### config.mk
export PLATFORM = asap7
export DESIGN_NAME = risc8_fetch_flat
export DESIGN_NICKNAME = d
export VERILOG_FILES = /design/src/rtl/risc8_fetch_pkg.sv /design/src/rtl/risc8_fetch_if.sv /design/src/rtl/risc8_fetch_fifo.sv /design/src/rtl/risc8_fetch.sv /design/src/flat_wrapper.sv
export SDC_FILE = /design/constraint.sdc
export NUM_CORES = 1
export LEC_CHECK = 0
export BUFFER_PORTS_ARGS = -buffer_cell BUFx3_ASAP7_75t_R
export CAP_MARGIN = 20
export CORE_MARGIN = 1.5
export CORE_UTILIZATION = 45
export CORNER = WC
export CTS_CLUSTER_DIAMETER = 15
export CTS_CLUSTER_SIZE = 28
export DETAILED_ROUTE_END_ITERATION = 12
export PLACE_DENSITY_LB_ADDON = 0.3
export SYNTH_ARGS = -nofsm -noshare
export SYNTH_HDL_FRONTEND = slang
export SYNTH_SLANG_ARGS = --single-unit
### constraint.sdc
# times in ps, capacitances in fF
create_clock -name clk -period 823 [get_ports clk]
set_input_delay 0 -clock clk [delete_from_list [all_inputs] [get_ports clk]]
set_output_delay 0 -clock clk [all_outputs]
set_load 2 [all_outputs]
### src/rtl/risc8_fetch_pkg.sv
// Shared RISC-8 fetch definitions: two-word opcode match patterns,
// reset PC default, NOP encoding and the pop-size encoding.
package risc8_fetch_pkg;

    // LDS/STS: w[15:10]=100100, w[3:0]=0000
    localparam logic [15:0] LDS_STS_MASK  = 16'hFC0F;
    localparam logic [15:0] LDS_STS_VAL   = 16'h9000;
    // JMP/CALL: w[15:9]=1001010, w[3:1]=11x
    localparam logic [15:0] JMP_CALL_MASK = 16'hFE0C;
    localparam logic [15:0] JMP_CALL_VAL  = 16'h940C;

    localparam int unsigned RESET_PC_DEFAULT = 0;
    localparam logic [15:0] NOP = 16'h0000;

    typedef enum logic [1:0] {
        POP_NONE,
        POP_ONE,
        POP_TWO
    } pop_e;

    function automatic logic is_two_word(input logic [15:0] w);
        return ((w & LDS_STS_MASK) == LDS_STS_VAL) ||
               ((w & JMP_CALL_MASK) == JMP_CALL_VAL);
    endfunction

endpackage

### src/rtl/risc8_fetch_if.sv
// Fetch -> decode instruction handshake.
// master: fetch stage (drives instr_*), slave: decoder (drives instr_ready).
interface risc8_fetch_if #(
    parameter int ADDR_W = 16
);
    logic              instr_valid;
    logic              instr_ready;
    logic [15:0]       instr_opcode;
    logic [15:0]       instr_ext;
    logic              instr_two_word;
    logic [ADDR_W-1:0] instr_pc;

    modport master (
        output instr_valid,
        output instr_opcode,
        output instr_ext,
        output instr_two_word,
        output instr_pc,
        input  instr_ready
    );

    modport slave (
        input  instr_valid,
        input  instr_opcode,
        input  instr_ext,
        input  instr_two_word,
        input  instr_pc,
        output instr_ready
    );
endinterface

### src/rtl/risc8_fetch_fifo.sv
// Prefetch FIFO: DEPTH entries of {address, 16-bit word}.
// Ports: push/push_word/push_addr, pop1/pop2, flush, count, head and head+1.
module risc8_fetch_fifo #(
    parameter  int DEPTH  = 4,
    parameter  int ADDR_W = 16,
    localparam int PW     = $clog2(DEPTH),
    localparam int CW     = PW + 1
) (
    input  logic              clk,
    input  logic              reset,
    input  logic              flush,
    input  logic              push,
    input  logic [15:0]       push_word,
    input  logic [ADDR_W-1:0] push_addr,
    input  logic              pop1,
    input  logic              pop2,
    output logic [CW-1:0]     count,
    output logic [15:0]       head_word,
    output logic [ADDR_W-1:0] head_addr,
    output logic [15:0]       head1_word
);
    localparam int W = 16 + ADDR_W;

    logic [W-1:0]  mem_q [DEPTH];
    logic [W-1:0]  mem_d [DEPTH];
    logic [PW-1:0] rd_ptr_q, rd_ptr_d;
    logic [PW-1:0] wr_ptr_q, wr_ptr_d;
    logic [CW-1:0] count_q, count_d;
    logic [CW-1:0] pop_n;
    logic [W-1:0]  head_ent;
    logic [W-1:0]  head1_ent;

    always_comb begin
        mem_d    = mem_q;
        rd_ptr_d = rd_ptr_q;
        wr_ptr_d = wr_ptr_q;
        count_d  = count_q;
        pop_n    = pop2 ? CW'(2) : (pop1 ? CW'(1) : CW'(0));

        if (flush) begin
            rd_ptr_d = '0;
            wr_ptr_d = '0;
            count_d  = '0;
        end else begin
            if (push) begin
                mem_d[wr_ptr_q] = {push_addr, push_word};
                wr_ptr_d        = wr_ptr_q + PW'(1);
            end
            // Pointers are PW bits wide, so DEPTH being a power of two
            // makes the wrap implicit.
            rd_ptr_d = rd_ptr_q + PW'(pop_n);
            count_d  = count_q + CW'(push) - pop_n;
        end
    end

    always_ff @(posedge clk) begin
        if (reset) begin
            for (int i = 0; i < DEPTH; i++) begin
                mem_q[i] <= '0;
            end
            rd_ptr_q <= '0;
            wr_ptr_q <= '0;
            count_q  <= '0;
        end else begin
            mem_q    <= mem_d;
            rd_ptr_q <= rd_ptr_d;
            wr_ptr_q <= wr_ptr_d;
            count_q  <= count_d;
        end
    end

    assign head_ent   = mem_q[rd_ptr_q];
    assign head1_ent  = mem_q[rd_ptr_q + PW'(1)];
    assign count      = count_q;
    assign head_word  = head_ent[15:0];
    assign head_addr  = head_ent[W-1:16];
    assign head1_word = head1_ent[15:0];

endmodule

### src/rtl/risc8_fetch.sv
// RISC-8 instruction fetch stage: PC, read issue, prefetch, two-word
// assembly. Ports: clk/reset, pmem_* read bus, redirect/redirect_pc,
// instr (risc8_fetch_if.master) towards the decoder.
module risc8_fetch
    import risc8_fetch_pkg::*;
#(
    parameter int          ADDR_W   = 16,
    parameter int          DEPTH    = 4,
    parameter int unsigned RESET_PC = RESET_PC_DEFAULT
) (
    input  logic              clk,
    input  logic              reset,
    output logic              pmem_rd_en,
    output logic [ADDR_W-1:0] pmem_addr,
    input  logic [15:0]       pmem_data,
    input  logic              redirect,
    input  logic [ADDR_W-1:0] redirect_pc,
    risc8_fetch_if.master     instr
);
    localparam int CW = $clog2(DEPTH) + 1;

    logic [ADDR_W-1:0] pc_q, pc_d;
    logic              inflight_q, inflight_d;
    logic              inflight_ep_q, inflight_ep_d;
    logic [ADDR_W-1:0] inflight_addr_q, inflight_addr_d;
    logic              epoch_q, epoch_d;

    logic [CW-1:0]     fifo_count;
    logic [15:0]       fifo_head_word;
    logic [ADDR_W-1:0] fifo_head_addr;
    logic [15:0]       fifo_head1_word;

    logic              in_vld;
    logic [CW-1:0]     avail;
    logic [15:0]       w0;
    logic [ADDR_W-1:0] a0;
    logic [15:0]       w1;
    logic              two;
    logic              valid;
    logic              fire;
    logic              rd_en;
    logic              in_taken;
    logic              push;
    pop_e              pop_sel;

    // A returning word is only live if no flush happened since its issue.
    assign in_vld = inflight_q && (inflight_ep_q == epoch_q);
    assign avail  = fifo_count + CW'(in_vld);

    // The returning word acts as a virtual tail entry so an instruction
    // can be presented in the same cycle its last word arrives.
    assign w0  = (fifo_count != '0) ? fifo_head_word : pmem_data;
    assign a0  = (fifo_count != '0) ? fifo_head_addr : inflight_addr_q;
    assign w1  = (fifo_count >= CW'(2)) ? fifo_head1_word : pmem_data;
    assign two = is_two_word(w0);

    assign valid = !reset && (avail >= (two ? CW'(2) : CW'(1)));
    assign fire  = valid && instr.instr_ready;

    always_comb begin
        pop_sel  = POP_NONE;
        in_taken = 1'b0;
        if (fire) begin
            if (two) begin
                if (fifo_count >= CW'(2)) begin
                    pop_sel = POP_TWO;
                end else begin
                    pop_sel  = POP_ONE;
                    in_taken = 1'b1;
                end
            end else if (fifo_count != '0) begin
                pop_sel = POP_ONE;
            end else begin
                in_taken = 1'b1;
            end
        end
    end

    assign push = in_vld && !in_taken && !redirect;

    // Credit includes the in-flight word, so a push always has room.
    assign rd_en = !reset && !redirect &&
                   ((fifo_count + CW'(inflight_q)) < CW'(DEPTH));

    always_comb begin
        pc_d            = pc_q;
        epoch_d         = epoch_q ^ redirect;
        inflight_d      = rd_en;
        inflight_ep_d   = epoch_q;
        inflight_addr_d = pc_q;
        if (redirect) begin
            pc_d = redirect_pc;
        end else if (rd_en) begin
            pc_d = pc_q + ADDR_W'(1);
        end
    end

    always_ff @(posedge clk) begin
        if (reset) begin
            pc_q            <= ADDR_W'(RESET_PC);
            epoch_q         <= 1'b0;
            inflight_q      <= 1'b0;
            inflight_ep_q   <= 1'b0;
            inflight_addr_q <= '0;
        end else begin
            pc_q            <= pc_d;
            epoch_q         <= epoch_d;
            inflight_q      <= inflight_d;
            inflight_ep_q   <= inflight_ep_d;
            inflight_addr_q <= inflight_addr_d;
        end
    end

    risc8_fetch_fifo #(
        .DEPTH  (DEPTH),
        .ADDR_W (ADDR_W)
    ) u_fifo (
        .clk        (clk),
        .reset      (reset),
        .flush      (redirect),
        .push       (push),
        .push_word  (pmem_data),
        .push_addr  (inflight_addr_q),
        .pop1       (pop_sel == POP_ONE),
        .pop2       (pop_sel == POP_TWO),
        .count      (fifo_count),
        .head_word  (fifo_head_word),
        .head_addr  (fifo_head_addr),
        .head1_word (fifo_head1_word)
    );

    assign pmem_rd_en           = rd_en;
    assign pmem_addr            = pc_q;
    assign instr.instr_valid    = valid;
    assign instr.instr_opcode   = valid ? w0 : NOP;
    assign instr.instr_ext      = (valid && two) ? w1 : 16'h0000;
    assign instr.instr_two_word = valid && two;
    assign instr.instr_pc       = valid ? a0 : '0;

endmodule

### src/flat_wrapper.sv
// flat-port wrapper written by rule: the top's interface ports become plain ports
module risc8_fetch_flat import risc8_fetch_pkg::*;
#(
    parameter int          ADDR_W   = 16,
    parameter int          DEPTH    = 4,
    parameter int unsigned RESET_PC = RESET_PC_DEFAULT
)
  (clk, reset, pmem_rd_en, pmem_addr, pmem_data, redirect, redirect_pc, instr_instr_valid, instr_instr_opcode, instr_instr_ext, instr_instr_two_word, instr_instr_pc, instr_instr_ready);
  risc8_fetch_if #(.ADDR_W(ADDR_W)) instr_i ();
  input  logic clk;
  input  logic reset;
  output logic pmem_rd_en;
  output logic [ADDR_W-1:0] pmem_addr;
  input  logic [15:0] pmem_data;
  input  logic redirect;
  input  logic [ADDR_W-1:0] redirect_pc;
  output wire logic [$bits(instr_i.instr_valid)-1:0] instr_instr_valid;
  output wire logic [$bits(instr_i.instr_opcode)-1:0] instr_instr_opcode;
  output wire logic [$bits(instr_i.instr_ext)-1:0] instr_instr_ext;
  output wire logic [$bits(instr_i.instr_two_word)-1:0] instr_instr_two_word;
  output wire logic [$bits(instr_i.instr_pc)-1:0] instr_instr_pc;
  input wire logic [$bits(instr_i.instr_ready)-1:0] instr_instr_ready;
  assign instr_instr_valid = instr_i.instr_valid;
  assign instr_instr_opcode = instr_i.instr_opcode;
  assign instr_instr_ext = instr_i.instr_ext;
  assign instr_instr_two_word = instr_i.instr_two_word;
  assign instr_instr_pc = instr_i.instr_pc;
  assign instr_i.instr_ready = instr_instr_ready;
  risc8_fetch #(.ADDR_W(ADDR_W), .DEPTH(DEPTH), .RESET_PC(RESET_PC)) u_core (.clk(clk), .reset(reset), .pmem_rd_en(pmem_rd_en), .pmem_addr(pmem_addr), .pmem_data(pmem_data), .redirect(redirect), .redirect_pc(redirect_pc), .instr(instr_i));
endmodule
==> results of run 1 <==
## worst max-delay path: cells and delay by family (launching register included)
family,cells,cell delay (ps)
AND/OR/NAND/NOR,4,222
AO/OA/AOI/OAI,3,184
buffers and inverters,4,146
flip-flops,1,110
## path summary, 6_finish.rpt
kind	startpoint	cells past startpoint	slack, ps	end
worst max register to register	u_core.u_fifo.rd_ptr_q[1]$_SDFF_PP0_	14	31	u_core.u_fifo.count[2]$_SDFF_PP0_
worst max-delay path	u_core.u_fifo.rd_ptr_q[0]$_SDFF_PP0_	11	12	instr_instr_pc[15]
worst min register to register	u_core.pmem_addr[15]$_SDFFE_PP0P_	1	76	u_core.inflight_addr_q[15]$_SDFF_PP0_
worst min-delay path	pmem_data[0]	5	8	u_core.u_fifo.mem_q[64]$_SDFFE_PP0P_
## flip-flops by register name, summed over array words and instances (netlist names)
| register | cells |
|---|---|
| u_core.u_fifo.wr_ptr_q | 2 |
| u_core.u_fifo.rd_ptr_q | 2 |
| u_core.pmem_addr | 16 |
| u_core.inflight_addr_q | 16 |
| u_core.u_fifo.mem_q | 128 |
| u_core.inflight_q | 1 |
| u_core.epoch_q | 1 |
| u_core.u_fifo.count | 3 |
| u_core.inflight_ep_q | 1 |
## power groups by stage
stage | clock network, mW | logic (mW) | registers, mW
2_1_floorplan | 0 | 0.0500 | 0.210
4_1_cts | 0.172 | 0.0678 | 0.205
3_3_place_gp | 0 | 0.0594 | 0.211
5_1_grt | 0.179 | 0.0714 | 0.205
3_5_place_dp | 0 | 0.0595 | 0.211
6_report | 0.171 | 0.0682 | 0.204
## synth_stat cells (2+ instances only)
cell / n
BUFx6f_ASAP7_75t_R: 5
NOR2x1_ASAP7_75t_R: 35
AO21x1_ASAP7_75t_R: 12
DFFHQNx1_ASAP7_75t_R: 170
AO221x1_ASAP7_75t_R: 18
OR4x1_ASAP7_75t_R: 7
OR3x1_ASAP7_75t_R: 28
OA21x2_ASAP7_75t_R: 89
BUFx2_ASAP7_75t_R: 146
OR5x1_ASAP7_75t_R: 3
AO31x2_ASAP7_75t_R: 5
OA211x2_ASAP7_75t_R: 198
AOI21x1_ASAP7_75t_R: 12
BUFx4f_ASAP7_75t_R: 7
NAND3x1_ASAP7_75t_R: 2
XOR2x2_ASAP7_75t_R: 2
OR2x2_ASAP7_75t_R: 18
BUFx12f_ASAP7_75t_R: 6
BUFx3_ASAP7_75t_R: 65
AO211x2_ASAP7_75t_R: 14
AND3x1_ASAP7_75t_R: 16
INVx1_ASAP7_75t_R: 95
AOI211x1_ASAP7_75t_R: 9
OAI21x1_ASAP7_75t_R: 9
XNOR2x2_ASAP7_75t_R: 18
OA31x2_ASAP7_75t_R: 9
NAND2x1_ASAP7_75t_R: 164
AND2x2_ASAP7_75t_R: 35
## repair_timing
action / CTS / global route
gates resized for setup: 7 / 1
setup buffers: 0 / 1
hold endpoints to repair: 106 / 0
pin swaps: 0 / 2
hold buffers: 132 / 0
endpoints found under the setup margin: 21 / 37
## cell families (layout without fill, tap and decap cells)
group | count (synthesis) | in the layout | share of synthesized area
adders and majority gates | 1 | 1 | 0.001352
xor gates and xnor gates | 20 | 20 | 0.02124
buffers and inverters | 326 | 397 | 0.1573
DFF | 170 | 170 | 0.3283
and+or+nand+nor | 310 | 310 | 0.1826
AOI/OAI and AO/OA | 378 | 378 | 0.3093
## area by class of cell
type                       count  area (um2)
clock inverter                11       2.012
timing repair buffer         268       22.10
multi-input combinational    709       77.68
tap                          134       3.907
fill                        1627       167.3
clock buffer                  21       4.155
sequential                   170       49.62
inverter                      97       4.389
## metal layers
layer / routed length (um) / GRT usage
M7: 0 / 0
M6: 0 / 0
M5: 70 / 0.01804
M4: 348 / 0.02603
M3: 1547 / 0.1661
M2: 1347 / 0.2119
## metrics by stage
step           hold WS (ps)  TNS, ps    util  power, mW  cells
2_1_floorplan         39.12        0       -     0.2605   1205
3_3_place_gp          53.89        0  0.4460     0.2706   1245
3_5_place_dp          54.09        0  0.4460     0.2708   1245
4_1_cts               2.861        0  0.4944     0.4448   1409
5_1_grt               1.355   -35.63  0.4948     0.4548   1410
6_report              7.728        0  0.4948     0.4436   1410
==> run summary, run 1 <==
The die covers approximately 450 um2. The minimum period implied by the final worst setup slack is around 810 ps. The worst setup slack after layout is between 10 and 15 ps.

The number of vias per cell is 7.665. The worst slew slack as a fraction of its limit is 0.01943. The H-tree generated during clock tree synthesis spans 4 levels. The total global routing track utilization came out at 0.08658. The library cells used most frequently in the layout, excluding fill and tap cells, are OA211x2_ASAP7_75t_R, DFFHQNx1_ASAP7_75t_R, NAND2x1_ASAP7_75t_R, BUFx2_ASAP7_75t_R, BUFx3_ASAP7_75t_R. The number of rows in the core area is between 60 and 70. Setup repair after global routing could not meet its margin everywhere. The most used cell along the critical path is OA211x2_ASAP7_75t_R. The number of max-slew violations in the final report is 0.

The final clock skew is 9.185 ps. The number of clock sinks is 170. The floorplan core area came out at 331.2 um2.

At the pin with the least slew margin, the transition time is between 300 and 400 ps. From synthesis to final layout, the design area changed by 8.516%. The detailed-placement wirelength estimate came out at approximately 2100 um. The sort of element at the end of the critical path is a primary output. The required time reported for the critical path endpoint is between 800 and 900 ps.

In the routed design, unresolved DRC markers number 0. The area share of the leading cell type in the synthesized netlist is 0.3283. For this design the total switching power over the nets is approximately 0.12 mW. The switching portion of total power came out at 0.2614. The area of the mapped netlist is between 150 and 200 um2. Buffers inserted during clock tree synthesis total 17. The count of nets left with antenna violations after detail routing is 0. The tree is rooted in a BUFx4_ASAP7_75t_R. The standby leakage power came out at between 2000 and 2500 nW.

The total number of vias is about 11000. Of the total power, the clock network draws 0.385. In this run the horizontal extent of the chip is ~21 um. Sorting the synthesized cells by area gives the leading types as DFFHQNx1_ASAP7_75t_R, OA211x2_ASAP7_75t_R, NAND2x1_ASAP7_75t_R. The Yosys warning count is 1. The share of the cycle needed by the critical path after routing is 0.9859. The mean cell area of the mapped netlist came out at roughly 0.13 um2.

Of the total power, registers draw 0.461. Cell internal power was estimated by the tool at 0.3252 mW. Leaving out fill and tap cells, the most frequent cell in the layout is OA211x2_ASAP7_75t_R.

The run finished with clean final reports. The starting density of the core is 0.4560. The reported max-cap violation count came out at 0. The highest attainable clock frequency is approximately 1.2 GHz. Of the cells placed in the final design, the portion with a size suffix greater than 1 is 0.5462.

The worst setup path is launched from a register. The clock tree from TritonCTS is built. The iteration count of the initial detailed-routing pass came out at 4.

The placed instance area is between 100 and 150 um2. The number of hold violations in the final report came out at 0. Setup violations remaining at the end of the flow were counted as 0. The highest net fanout along the worst path is 38. The largest total area in the synthesized netlist belongs to DFFHQNx1_ASAP7_75t_R. The number of top-level pins is around 100. The proportion of register bits with asynchronous set or reset after synthesis came out at 0. The instance count of the mapped netlist came out at 1205. The post-synth net total came out at around 1200. Routability-driven placement finished with a final weighted congestion of roughly 0.56. The pin count of the biggest net entering global routing is ~150. The register clock-pin slew on the reported worst setup and hold paths came out at 28 ps. The peak per-stage delay on the critical path is roughly 110 ps. The critical path goes through BUFx12f, OA211x2, OA31x2, OR5x1, AND2x2, OR3x1, NAND2x2, INVx2, BUFx4f, OA211x2, BUFx3.

With fillers left out, the area of the finished cells amounts to about 160 um2. Data on the critical path arrives at its endpoint at 811 ps. The largest individual stage delay along the critical path comes from the cell DFFHQNx2_ASAP7_75t_R. The tightest min-delay check is of the in2reg type. After synthesis the netlist holds a flip-flop and latch count of 170. The first global-routing pass estimated 5096 um of wire. The layout net count came out at 1300. The power density normalized to cell area came out at roughly 2700 nW/um2. The routed wire length is between 3000 and 4000 um. Dividing the detail-routed wire length by the instance count gives between 2 and 2.5 um. Input and output buffers added on the ports amount to about 100. The remaining global-route overflow is 0. The most frequently used flop master after synthesis is DFFHQNx1_ASAP7_75t_R. The repair_antennas step left the layout with diodes totalling 0. The share of total power dissipated in combinational logic is 0.154. The via count of the first global-routing pass came out at approximately 9500. The worst setup timing slack at the placement stage came out at around 38 ps.

The count of routing violations after the opening detailed-route iteration came out at between 200 and 300. The buffer depth of the longest clock path came out at 2. The number of unique standard cell types used by synthesis is 36.

The overall die height came out at about 21 um. The post-synthesis sequential area ratio came out at 0.3283. The clock insertion delay at the later pin of the skew report came out at around 130 ps. The worst voltage drop across the vdd grid is approximately 1200 uV.

The worst setup path is of the reg2out kind.
Power figures use the tool's default switching activity.
==> run 2, diff against run 1 <==
--- a/config.mk
+++ b/config.mk
@@ -5,7 +5,6 @@
 export SDC_FILE = /design/constraint.sdc
 export NUM_CORES = 1
 export LEC_CHECK = 0
-export BUFFER_PORTS_ARGS = -buffer_cell BUFx3_ASAP7_75t_R
 export CAP_MARGIN = 20
 export CORE_MARGIN = 1.5
 export CORE_UTILIZATION = 45
@@ -13,6 +12,7 @@
 export CTS_CLUSTER_DIAMETER = 15
 export CTS_CLUSTER_SIZE = 28
 export DETAILED_ROUTE_END_ITERATION = 12
+export DONT_BUFFER_PORTS = 1
 export PLACE_DENSITY_LB_ADDON = 0.3
 export SYNTH_ARGS = -nofsm -noshare
 export SYNTH_HDL_FRONTEND = slang
==> run 2 against run 1 <==
  * Clock-buffer cell count up 2
  * Clock power increased by 9%
  * Via count is 1.4% lower
  * Non-clock buffer count fell by 55
  * Flip-flop and latch count unchanged
  * Core utilization shrank 1.5 points
  * Routed wire length up 2.9%
  * First-iteration DRC count up 28%
  * Critical path type is now reg2reg
==> run summary, run 2 (synthesis results as in run 1) <==
The worst setup timing slack at the placement stage is 40.78 ps (+2.749 ps). The number of clock sinks came out at 170 (unchanged). The worst setup slack after layout is 17.86 ps (+6.268 ps). The cell depth of the worst hold path is 5 (unchanged). The number of rows in the core area came out at 67 (unchanged). The layout net count is 1247 (-4.1%). The total global routing track utilization came to 0.08912 (+0.002541). The global-route wire length before repair came out at 5190 um (+1.8%). The number of vias per cell came to 7.855 (+2.5%). The required time reported for the critical path endpoint is 945 ps (+122 ps). The reg-to-reg setup timing slack is 18 ps (-14 ps). The worst slew slack as a fraction of its limit came out at 0.1673 (+0.1479). The total number of vias came to 10660 (-1.4%).

The via count of the first global-routing pass was 9463 (-0.20%). The standby leakage power came out at 2224 nW (-7.2%). The starting density of the core is 0.4560 (unchanged). The cell depth of the worst flop-to-flop path came to 14 (unchanged). The number of DRC violations after detailed routing was 0 (unchanged). The count of endpoints failing setup in the final report is 0 (unchanged).

The routability-driven placement congestion ratio is 0.5656 (+1.3%). The buffer type at the clock tree root is BUFx4_ASAP7_75t_R. From synthesis to final layout, the design area changed by 5.175%. The power density normalized to cell area came to 2858 nW/um2 (+5.6%). The signal on the critical path passes through BUFx6f, AND2x2, AO211x2, AO31x2, OR5x1, AO21x2, BUFx3, AOI21x1, BUFx2, AO211x2, BUFx5, NAND2x1, OA211x2, BUFx2. The number of clock buffers inserted by TritonCTS is 17 (unchanged).

The number of top-level pins is 103 (unchanged). In this run the worst hold path is classified as in2reg. The die area came out at 454.5 um2 (unchanged). The maximum level of the CTS H-tree is 4 (unchanged). The worst setup path is launched from a register. Setup repair after global routing left no endpoint under its margin. The global routing M3 resource utilization came out at 0.1759 (+0.009853). The most common library cell in the layout ignoring fill and taps is OA211x2_ASAP7_75t_R. The minimum period implied by the final worst setup slack came to 805.1 ps (-6.268 ps).

The buffer depth of the longest clock path is 2 (unchanged). The data arrival time of the critical path was 927 ps (+116 ps). The wire length per cell after detailed routing came to 2.512 um (+6.9%). The run finished with clean final reports. The M4 routed wirelength came out at 353 um (+1.4%). The share of cells above drive strength 1 came out at 0.5258 (-0.02048).

The sum of M3 wire segment lengths after detailed routing is 1632 um (+5.5%). The count of input and output buffers came out at 0 (-100%). The worst hold path terminates at u_core.u_fifo.mem_q[6]$_SDFFE_PP0P_. The reported max-cap violation count came out at 0 (unchanged). The overall die height is 21.32 um (unchanged). The clock insertion delay at the later pin of the skew report came out at 129 ps (about the same). The peak per-stage delay on the critical path came out at 129 ps (+19 ps). The M2 capacity usage during global routing came to 0.2083 (-0.003637). The worst-margin pin slew is 266.5 ps (-47.32 ps). The number of filler instances in the final layout came out at 1634 (+0.43%). The M2 routed wirelength after detailed routing came to 1357 um (+0.74%).

The detailed-placement wirelength estimate is 2100 um (+0.81%). The count of nets left with antenna violations after detail routing came out at 0 (unchanged). The highest net fanout along the worst path came out at 25 (-34%). The routed wire length is 3409 um (+2.9%). The M4 track utilization from global routing is 0.03340 (+0.007375). u_core.u_fifo.mem_q holds more flip-flops than any other register. The critical path is of the reg2reg type.

The pin count of the biggest net entering global routing was 87 (-41%). Leaving out fill and tap cells, the most frequent cells in the layout are OA211x2_ASAP7_75t_R, BUFx2_ASAP7_75t_R, DFFHQNx1_ASAP7_75t_R, NAND2x1_ASAP7_75t_R, INVx1_ASAP7_75t_R. The worst setup path is captured at a register. The slowest stage of the critical path belongs to the cell DFFHQNx3_ASAP7_75t_R.

The worst voltage drop across the vdd grid came out at 1445 uV (+23%). The final clock skew came out at 9.253 ps (+0.06784 ps). The number of max-slew violations in the final report came out at 0 (unchanged). The layer with the highest usage after global routing is M2.

The share of the cycle needed by the critical path after routing was 0.9783 (-0.007617). TritonCTS built the clock tree. The total power draw came to 0.4540 mW (+2.3%). The number of hold violations in the final report is 0 (unchanged). The chip width is 21.32 um (unchanged). In this run the critical register-to-register path is captured at u_core.u_fifo.mem_q[111]$_SDFFE_PP0P_.

The remaining global-route overflow came out at 0 (unchanged). The register clock-pin slew on the reported worst setup and hold paths came out at 27 ps (about the same). The iteration count of the initial detailed-routing pass came out at 4 (unchanged). The count of routing violations after the opening detailed-route iteration came out at 335 (+28%). The highest attainable clock frequency came to 1.242 GHz (+0.78%).

The worst hold path begins at pmem_data[6]. The total inserted antenna cells came out at 0 (unchanged). In this run the critical register-to-register path is launched from u_core.u_fifo.rd_ptr_q[1]$_SDFF_PP0_.

The number of flip-flops under the largest register name is 128 (unchanged). The floorplan core area came out at 331.2 um2 (unchanged).
run 2: cell types whose count changed in the layout (fill, tap and decap cells not counted), moves of 2 or more:
cell | before | now
BUFx3_ASAP7_75t_R | 105 | 7
BUFx2_ASAP7_75t_R | 152 | 192
BUFx5_ASAP7_75t_R | 4 | 7
BUFx12f_ASAP7_75t_R | 2 | 0
CKINVDCx5p33_ASAP7_75t_R | 2 | 0
run 2: repair_timing:
action	in CTS	in global routing
endpoints found under the setup margin	33	31
pin swaps	1	2
hold buffers	164	3
gates resized for setup	4	6
endpoints found under the hold margin	106	4
cloned	0	2
setup buffers	0	0
run 2: routing by layer:
metal | up-vias | share of wire
M7 | - | 0
M6 | 0 | 0
M5 | 0 | 0.019
M4 | 80 | 0.10
M3 | 670 | 0.48
M2 | 5877 | 0.40
M1 | 4032 | -
run 2: critical path, delay by kind of cell (launching register included):
family	cells	cell delay, ps
buffers and inverters	5	231
AOI/OAI and AO/OA	6	270
and+or+nand+nor	3	156
DFF	1	129
run 2: cell type report:
class	count	area (um2)	share of cell area
flip-flops and latches	170	49.62	0.3124
clock buffers	23	4.884	0.03075
well taps	134	3.907	0.02460
multi-input cells	711	77.92	0.4906
clock inverters	9	1.662	0.01047
repair buffers	213	16.45	0.1036
inverters	97	4.389	0.02763
run 2: how the worst max path moves through the flow:
stage | startpoint | endpoint | depth (start not counted)
finish | u_core.u_fifo.rd_ptr_q[1]$_SDFF_PP0_ | u_core.u_fifo.mem_q[111]$_SDFFE_PP0P_ | 14
global placement | u_core.u_fifo.rd_ptr_q[1]$_SDFF_PP0_ | u_core.u_fifo.count[2]$_SDFF_PP0_ | 14
detailed placement | u_core.u_fifo.rd_ptr_q[1]$_SDFF_PP0_ | u_core.u_fifo.count[2]$_SDFF_PP0_ | 14
floorplan | u_core.u_fifo.count[0]$_SDFF_PP0_ | u_core.u_fifo.count[2]$_SDFF_PP0_ | 17
CTS | u_core.u_fifo.rd_ptr_q[1]$_SDFF_PP0_ | instr_instr_ext[8] | 11
global route | u_core.u_fifo.rd_ptr_q[1]$_SDFF_PP0_ | u_core.u_fifo.mem_q[111]$_SDFFE_PP0P_ | 14
run 2: power by group:
part           switching, mW  total, mW  internal (mW)
clock network         0.0820      0.186          0.104
logic                 0.0291     0.0631         0.0323
registers            0.00495      0.205          0.199
total                  0.116      0.454          0.336
run 2: through the flow:
| step | hold slack [ps] | utilization | cells | setup TNS, ps | instance area (um2) |
|---|---|---|---|---|---|
| floorplan | 39.12 | - | 1205 | 0 | 151.0 |
| global placement | 1.469 | 0.4218 | 1156 | 0 | 139.7 |
| detailed placement | 2.471 | 0.4218 | 1156 | 0 | 139.7 |
| CTS | 0.5179 | 0.4780 | 1352 | -0.1973 | 158.3 |
| global route | 0.2586 | 0.4796 | 1357 | 0 | 158.8 |
| finish | 8.165 | 0.4796 | 1357 | 0 | 158.8 |
==> run 3, diff against run 2 <==
--- a/config.mk
+++ b/config.mk
@@ -5,7 +5,7 @@
 export SDC_FILE = /design/constraint.sdc
 export NUM_CORES = 1
 export LEC_CHECK = 0
-export CAP_MARGIN = 20
+export CAP_MARGIN = 5
 export CORE_MARGIN = 1.5
 export CORE_UTILIZATION = 45
 export CORNER = WC
@@ -16,4 +16,6 @@
 export PLACE_DENSITY_LB_ADDON = 0.3
 export SYNTH_ARGS = -nofsm -noshare
 export SYNTH_HDL_FRONTEND = slang
+export SYNTH_HIERARCHICAL = 1
+export SYNTH_MINIMUM_KEEP_SIZE = 0
 export SYNTH_SLANG_ARGS = --single-unit
==> run 3 against run 2 <==
  * The run now ends with hold timing, setup timing unresolved
  * Critical endpoint is now u_core/u_fifo/mem_q[33]$_SDFFE_PP0P_
  * Final cell count increased by 23%
  * Global-route usage decreased by 0.22 points
  * Largest cell class unchanged
  * Fmax decreased by 5.1%
  * Design area increased by 13%
  * Clock-buffer cell count decreased by 1
  * Critical path depth unchanged
  * Register-to-register slack got worse by 43 ps
  * Hold slack got worse by 120 ps
==> run summary, run 3 <==
The run finished, with violations left. The checks that failed: hold timing, setup timing. The number of max-slew violations in the final report is 0 (unchanged). The overall die height is 21.90 um (+2.7%). The global-route wire length before repair came to 5457 um (+5.1%). The count of input and output buffers was 0 (unchanged).

The share of cells above drive strength 1 is 0.4964 (-0.02936). The share of the cycle needed by the critical path after routing is 1.031 (+0.05276). The flip-flop and latch count after synthesis was 170 (unchanged). The standby leakage power is 2769 nW (+25%).

DFFHQNx1_ASAP7_75t_R takes more of the synthesized area than any other cell. TritonCTS built the clock tree. The post-synthesis xor/xnor area fraction came to 0.006984 (-0.01426).

The total global routing track utilization came out at 0.08697 (-0.002154). The routability-driven placement congestion ratio is 0.5528 (-2.3%). The number of filler instances in the final layout came out at 1737 (+6.3%). Sorting the synthesized cells by area gives the leading types as DFFHQNx1_ASAP7_75t_R, OA211x2_ASAP7_75t_R, NAND2x1_ASAP7_75t_R.

The worst-margin pin slew was 247.5 ps (-18.94 ps). The worst slack on hold paths came out at -113.8 ps (-122.0 ps). The required time reported for the critical path endpoint came out at 928 ps (-18 ps).

The floorplan core area came out at 351.1 um2 (+6.0%). The layout overhead on the synthesized area is 11.35%. The number of flip-flops under the largest register name is 128 (unchanged).

The worst slew slack as a fraction of its limit is 0.2265 (+0.05917). The worst reg2reg path endpoint is u_core/u_fifo/mem_q[33]$_SDFFE_PP0P_. After synthesis, the largest family of logic cells by area is compound AO/OA/AOI/OAI gates. The worst setup slack after layout is -25.57 ps (-43.43 ps). The number of clock buffers inserted by TritonCTS came out at 17 (unchanged). The post-route setup TNS is -1044 ps (-1044 ps). Following the worst setup path forward leads to its endpoint at u_core/u_fifo/mem_q[33]$_SDFFE_PP0P_. The maximum level of the CTS H-tree is 4 (unchanged). The count of endpoints failing setup in the final report came to 101 (+101). The routed wire length came out at 3588 um (+5.3%).

The library cells used most frequently in the layout, excluding fill and tap cells, are BUFx2_ASAP7_75t_R, OA211x2_ASAP7_75t_R, DFFHQNx1_ASAP7_75t_R, AO21x1_ASAP7_75t_R, NAND2x1_ASAP7_75t_R. The number of placed instances, taps included is 1322 (+14%). The wire length per cell after detailed routing came out at 2.158 um (-14%).

Setup repair after global routing could not meet its margin everywhere. The data arrival time of the critical path came out at 953 ps (+26 ps). The proportion of register bits with asynchronous set or reset after synthesis was 0 (unchanged). The number of clock sinks is 170 (unchanged). The total number of vias is 11920 (+12%).

The count of routing violations after the opening detailed-route iteration was 352 (+5.1%). The area of the mapped netlist came out at 160.7 um2 (+6.4%). The share of synthesized cell area in full adder, half adder and majority cells came out at 0.001270 (-0.00008190). The buffer depth of the longest clock path came out at 2 (unchanged). The post-synth net total came to 1389 (+12%). The number of unique standard cell types used by synthesis is 36 (unchanged). The pin count of the biggest net entering global routing was 66 (-24%).

Leaving out fill and tap cells, the most frequent cell in the layout is BUFx2_ASAP7_75t_R. The cell that appears most often on the critical path is OA211x2_ASAP7_75t_R. The chip width is 21.90 um (+2.7%). The cell depth of the worst hold path is 2 (-3). The source of the critical timing path is u_core/u_fifo/rd_ptr_q[0]$_SDFF_PP0_.

The power density normalized to cell area is 2439 nW/um2 (-15%). The final clock skew is 11.67 ps (+2.417 ps). The total inserted antenna cells came out at 0 (unchanged).

The remaining global-route overflow came out at 0 (unchanged). The minimum period implied by the final worst setup slack is 848.6 ps (+43.43 ps). The layout net count came out at 1549 (+24%). The number of hold violations in the final report is 38 (+38).

The reported max-cap violation count came out at 0 (unchanged). The number of DRC violations after detailed routing came out at 0 (unchanged). The number of vias per cell is 7.169 (-8.7%).

The worst setup path is launched from a register. The worst voltage drop across the vdd grid came to 1096 uV (-24%). The non-filler instance count after layout is 1663 (+23%). Ranked by flip-flop count, first place goes to u_core/u_fifo/mem_q. The simple-gate share of the synthesized area is 0.2338 (+0.05125). The reg-to-reg setup timing slack is -26 ps (-43 ps). The highest attainable clock frequency is 1.178 GHz (-5.1%). The area share of the leading cell type in the synthesized netlist came out at 0.3084 (-0.01989). The number of top-level pins came to 103 (unchanged). In this run the worst hold path is classified as in2reg. NAND2x1_ASAP7_75t_R is the most common cell in the netlist. The clock insertion delay at the later pin of the skew report is 131 ps (+2 ps).

The register clock-pin slew on the reported worst setup and hold paths came out at 29 ps (+2 ps). The number of rows in the core area came out at 69 (+3.0%). The post-synthesis sequential area ratio is 0.3084 (-0.01989). The cell depth of the worst flop-to-flop path was 14 (unchanged). The worst-path cell with the longest stage delay is DFFHQNx3_ASAP7_75t_R. The synthesized-area fraction occupied by ao, oa, aoi and oai cells came out at 0.2500 (-0.05928).

The via count of the first global-routing pass is 10690 (+13%). The starting density of the core came out at 0.4578 (+0.001835). The detailed-placement wirelength estimate came out at 2136 um (+1.7%). STA classifies the critical path endpoint as a register.

The commonest cells after synthesis are NAND2x1_ASAP7_75t_R, OA211x2_ASAP7_75t_R, DFFHQNx1_ASAP7_75t_R. The die area is 479.6 um2 (+5.5%). The startpoint of the most critical register-to-register path is u_core/u_fifo/rd_ptr_q[0]$_SDFF_PP0_. The highest net fanout along the worst path came out at 37 (+48%). The critical path in this run is classified as reg2reg.

The peak per-stage delay on the critical path was 134 ps (+5 ps). The mean cell area of the mapped netlist is 0.1189 um2 (-5.1%). Walking the worst path, the cells encountered are BUFx12f, OA211x2, AO21x1, OR5x1, AND3x2, OR4x1, BUFx3, NAND3x1, OA211x2, INVx4, OR4x2, BUFx10, NAND2x1, OA211x2. The iteration count of the initial detailed-routing pass came out at 4 (unchanged). The count of nets left with antenna violations after detail routing came to 0 (unchanged). For this run, the leading register cell type out of synthesis is DFFHQNx1_ASAP7_75t_R.

The buffer type at the clock tree root is BUFx4_ASAP7_75t_R. The Yosys warning count is 34 (+33). The instance count of the mapped netlist came out at 1352 (+12%).
## run 3: through the flow
step	setup slack (ps)	hold slack, ps	utilization	power [mW]	area (um2)
finish	-25.57	-113.8	0.5098	0.4365	179.0
global route	-33.16	-126.9	0.5098	0.4473	179.0
global placement	-6.900	-1.474	0.4220	0.2421	148.1
CTS	-6.071	-120.7	0.4990	0.4343	175.2
detailed placement	-14.72	-1.297	0.4220	0.2424	148.1
floorplan	-17.82	10.75	-	0.2444	164.5
## run 3: cells by family after synthesis
logic type / count (synthesis)
buffers and inverters: 374
xor gates and xnor gates: 7
adders and majority gates: 1
DFF: 170
and+or+nand+nor: 419
AOI/OAI and AO/OA: 381
## run 3: critical path: cells and delay by family, from the launching register on
kind,cells,cell delay (ps)
AO/OA/AOI/OAI,4,200
buffers and inverters,4,156
flip-flops,1,134
AND/OR/NAND/NOR,6,295
## run 3: how the worst min path moves through the flow
stage	start	to	slack [ps]
final	reset	u_core/u_fifo/count[1]$_SDFF_PP0_	-114
after global placement	reset	u_core/inflight_addr_q[15]$_SDFF_PP0_	-1
after global routing	reset	u_core/u_fifo/count[1]$_SDFF_PP0_	-127
after CTS	redirect	u_core/u_fifo/count[1]$_SDFF_PP0_	-121
after floorplan	redirect	u_core/u_fifo/count[1]$_SDFF_PP0_	11
after detailed placement	reset	u_core/inflight_addr_q[15]$_SDFF_PP0_	-1
## run 3: layer usage
layer / vias up / track usage / share of wire / wire length [um]
M3: 614 / 0.1769 / 0.48 / 1735
M2: 6522 / 0.2019 / 0.41 / 1488
M4: 89 / 0.02336 / 0.076 / 272
M6: 0 / 0 / 0 / 0
M7: - / 0 / 0 / 0
M1: 4697 / - / - / -
M5: 0 / 0.01965 / 0.025 / 91
## run 3: power breakdown
group	internal, mW	switching [mW]
Sequential	0.197	0.00413
Clock	0.0984	0.0814
Combinational	0.0299	0.0225
## run 3: layout make-up
cell class	instances	area [um2]	share of cell area
flip-flops and latches	170	49.62	0.2772
inverters	139	6.211	0.03470
clock buffers	22	4.593	0.02566
well taps	138	4.024	0.02248
repair buffers	376	29.95	0.1673
multi-input cells	808	82.32	0.4599
clock inverters	10	2.274	0.01271
## run 3: repair_timing
item,in CTS,in global routing
gates cloned,1,2
resized for setup,4,23
hold buffers,272,30
setup buffers,0,4
hold endpoints to repair,148,120
endpoints found under the setup margin,35,131
pin swaps,2,5
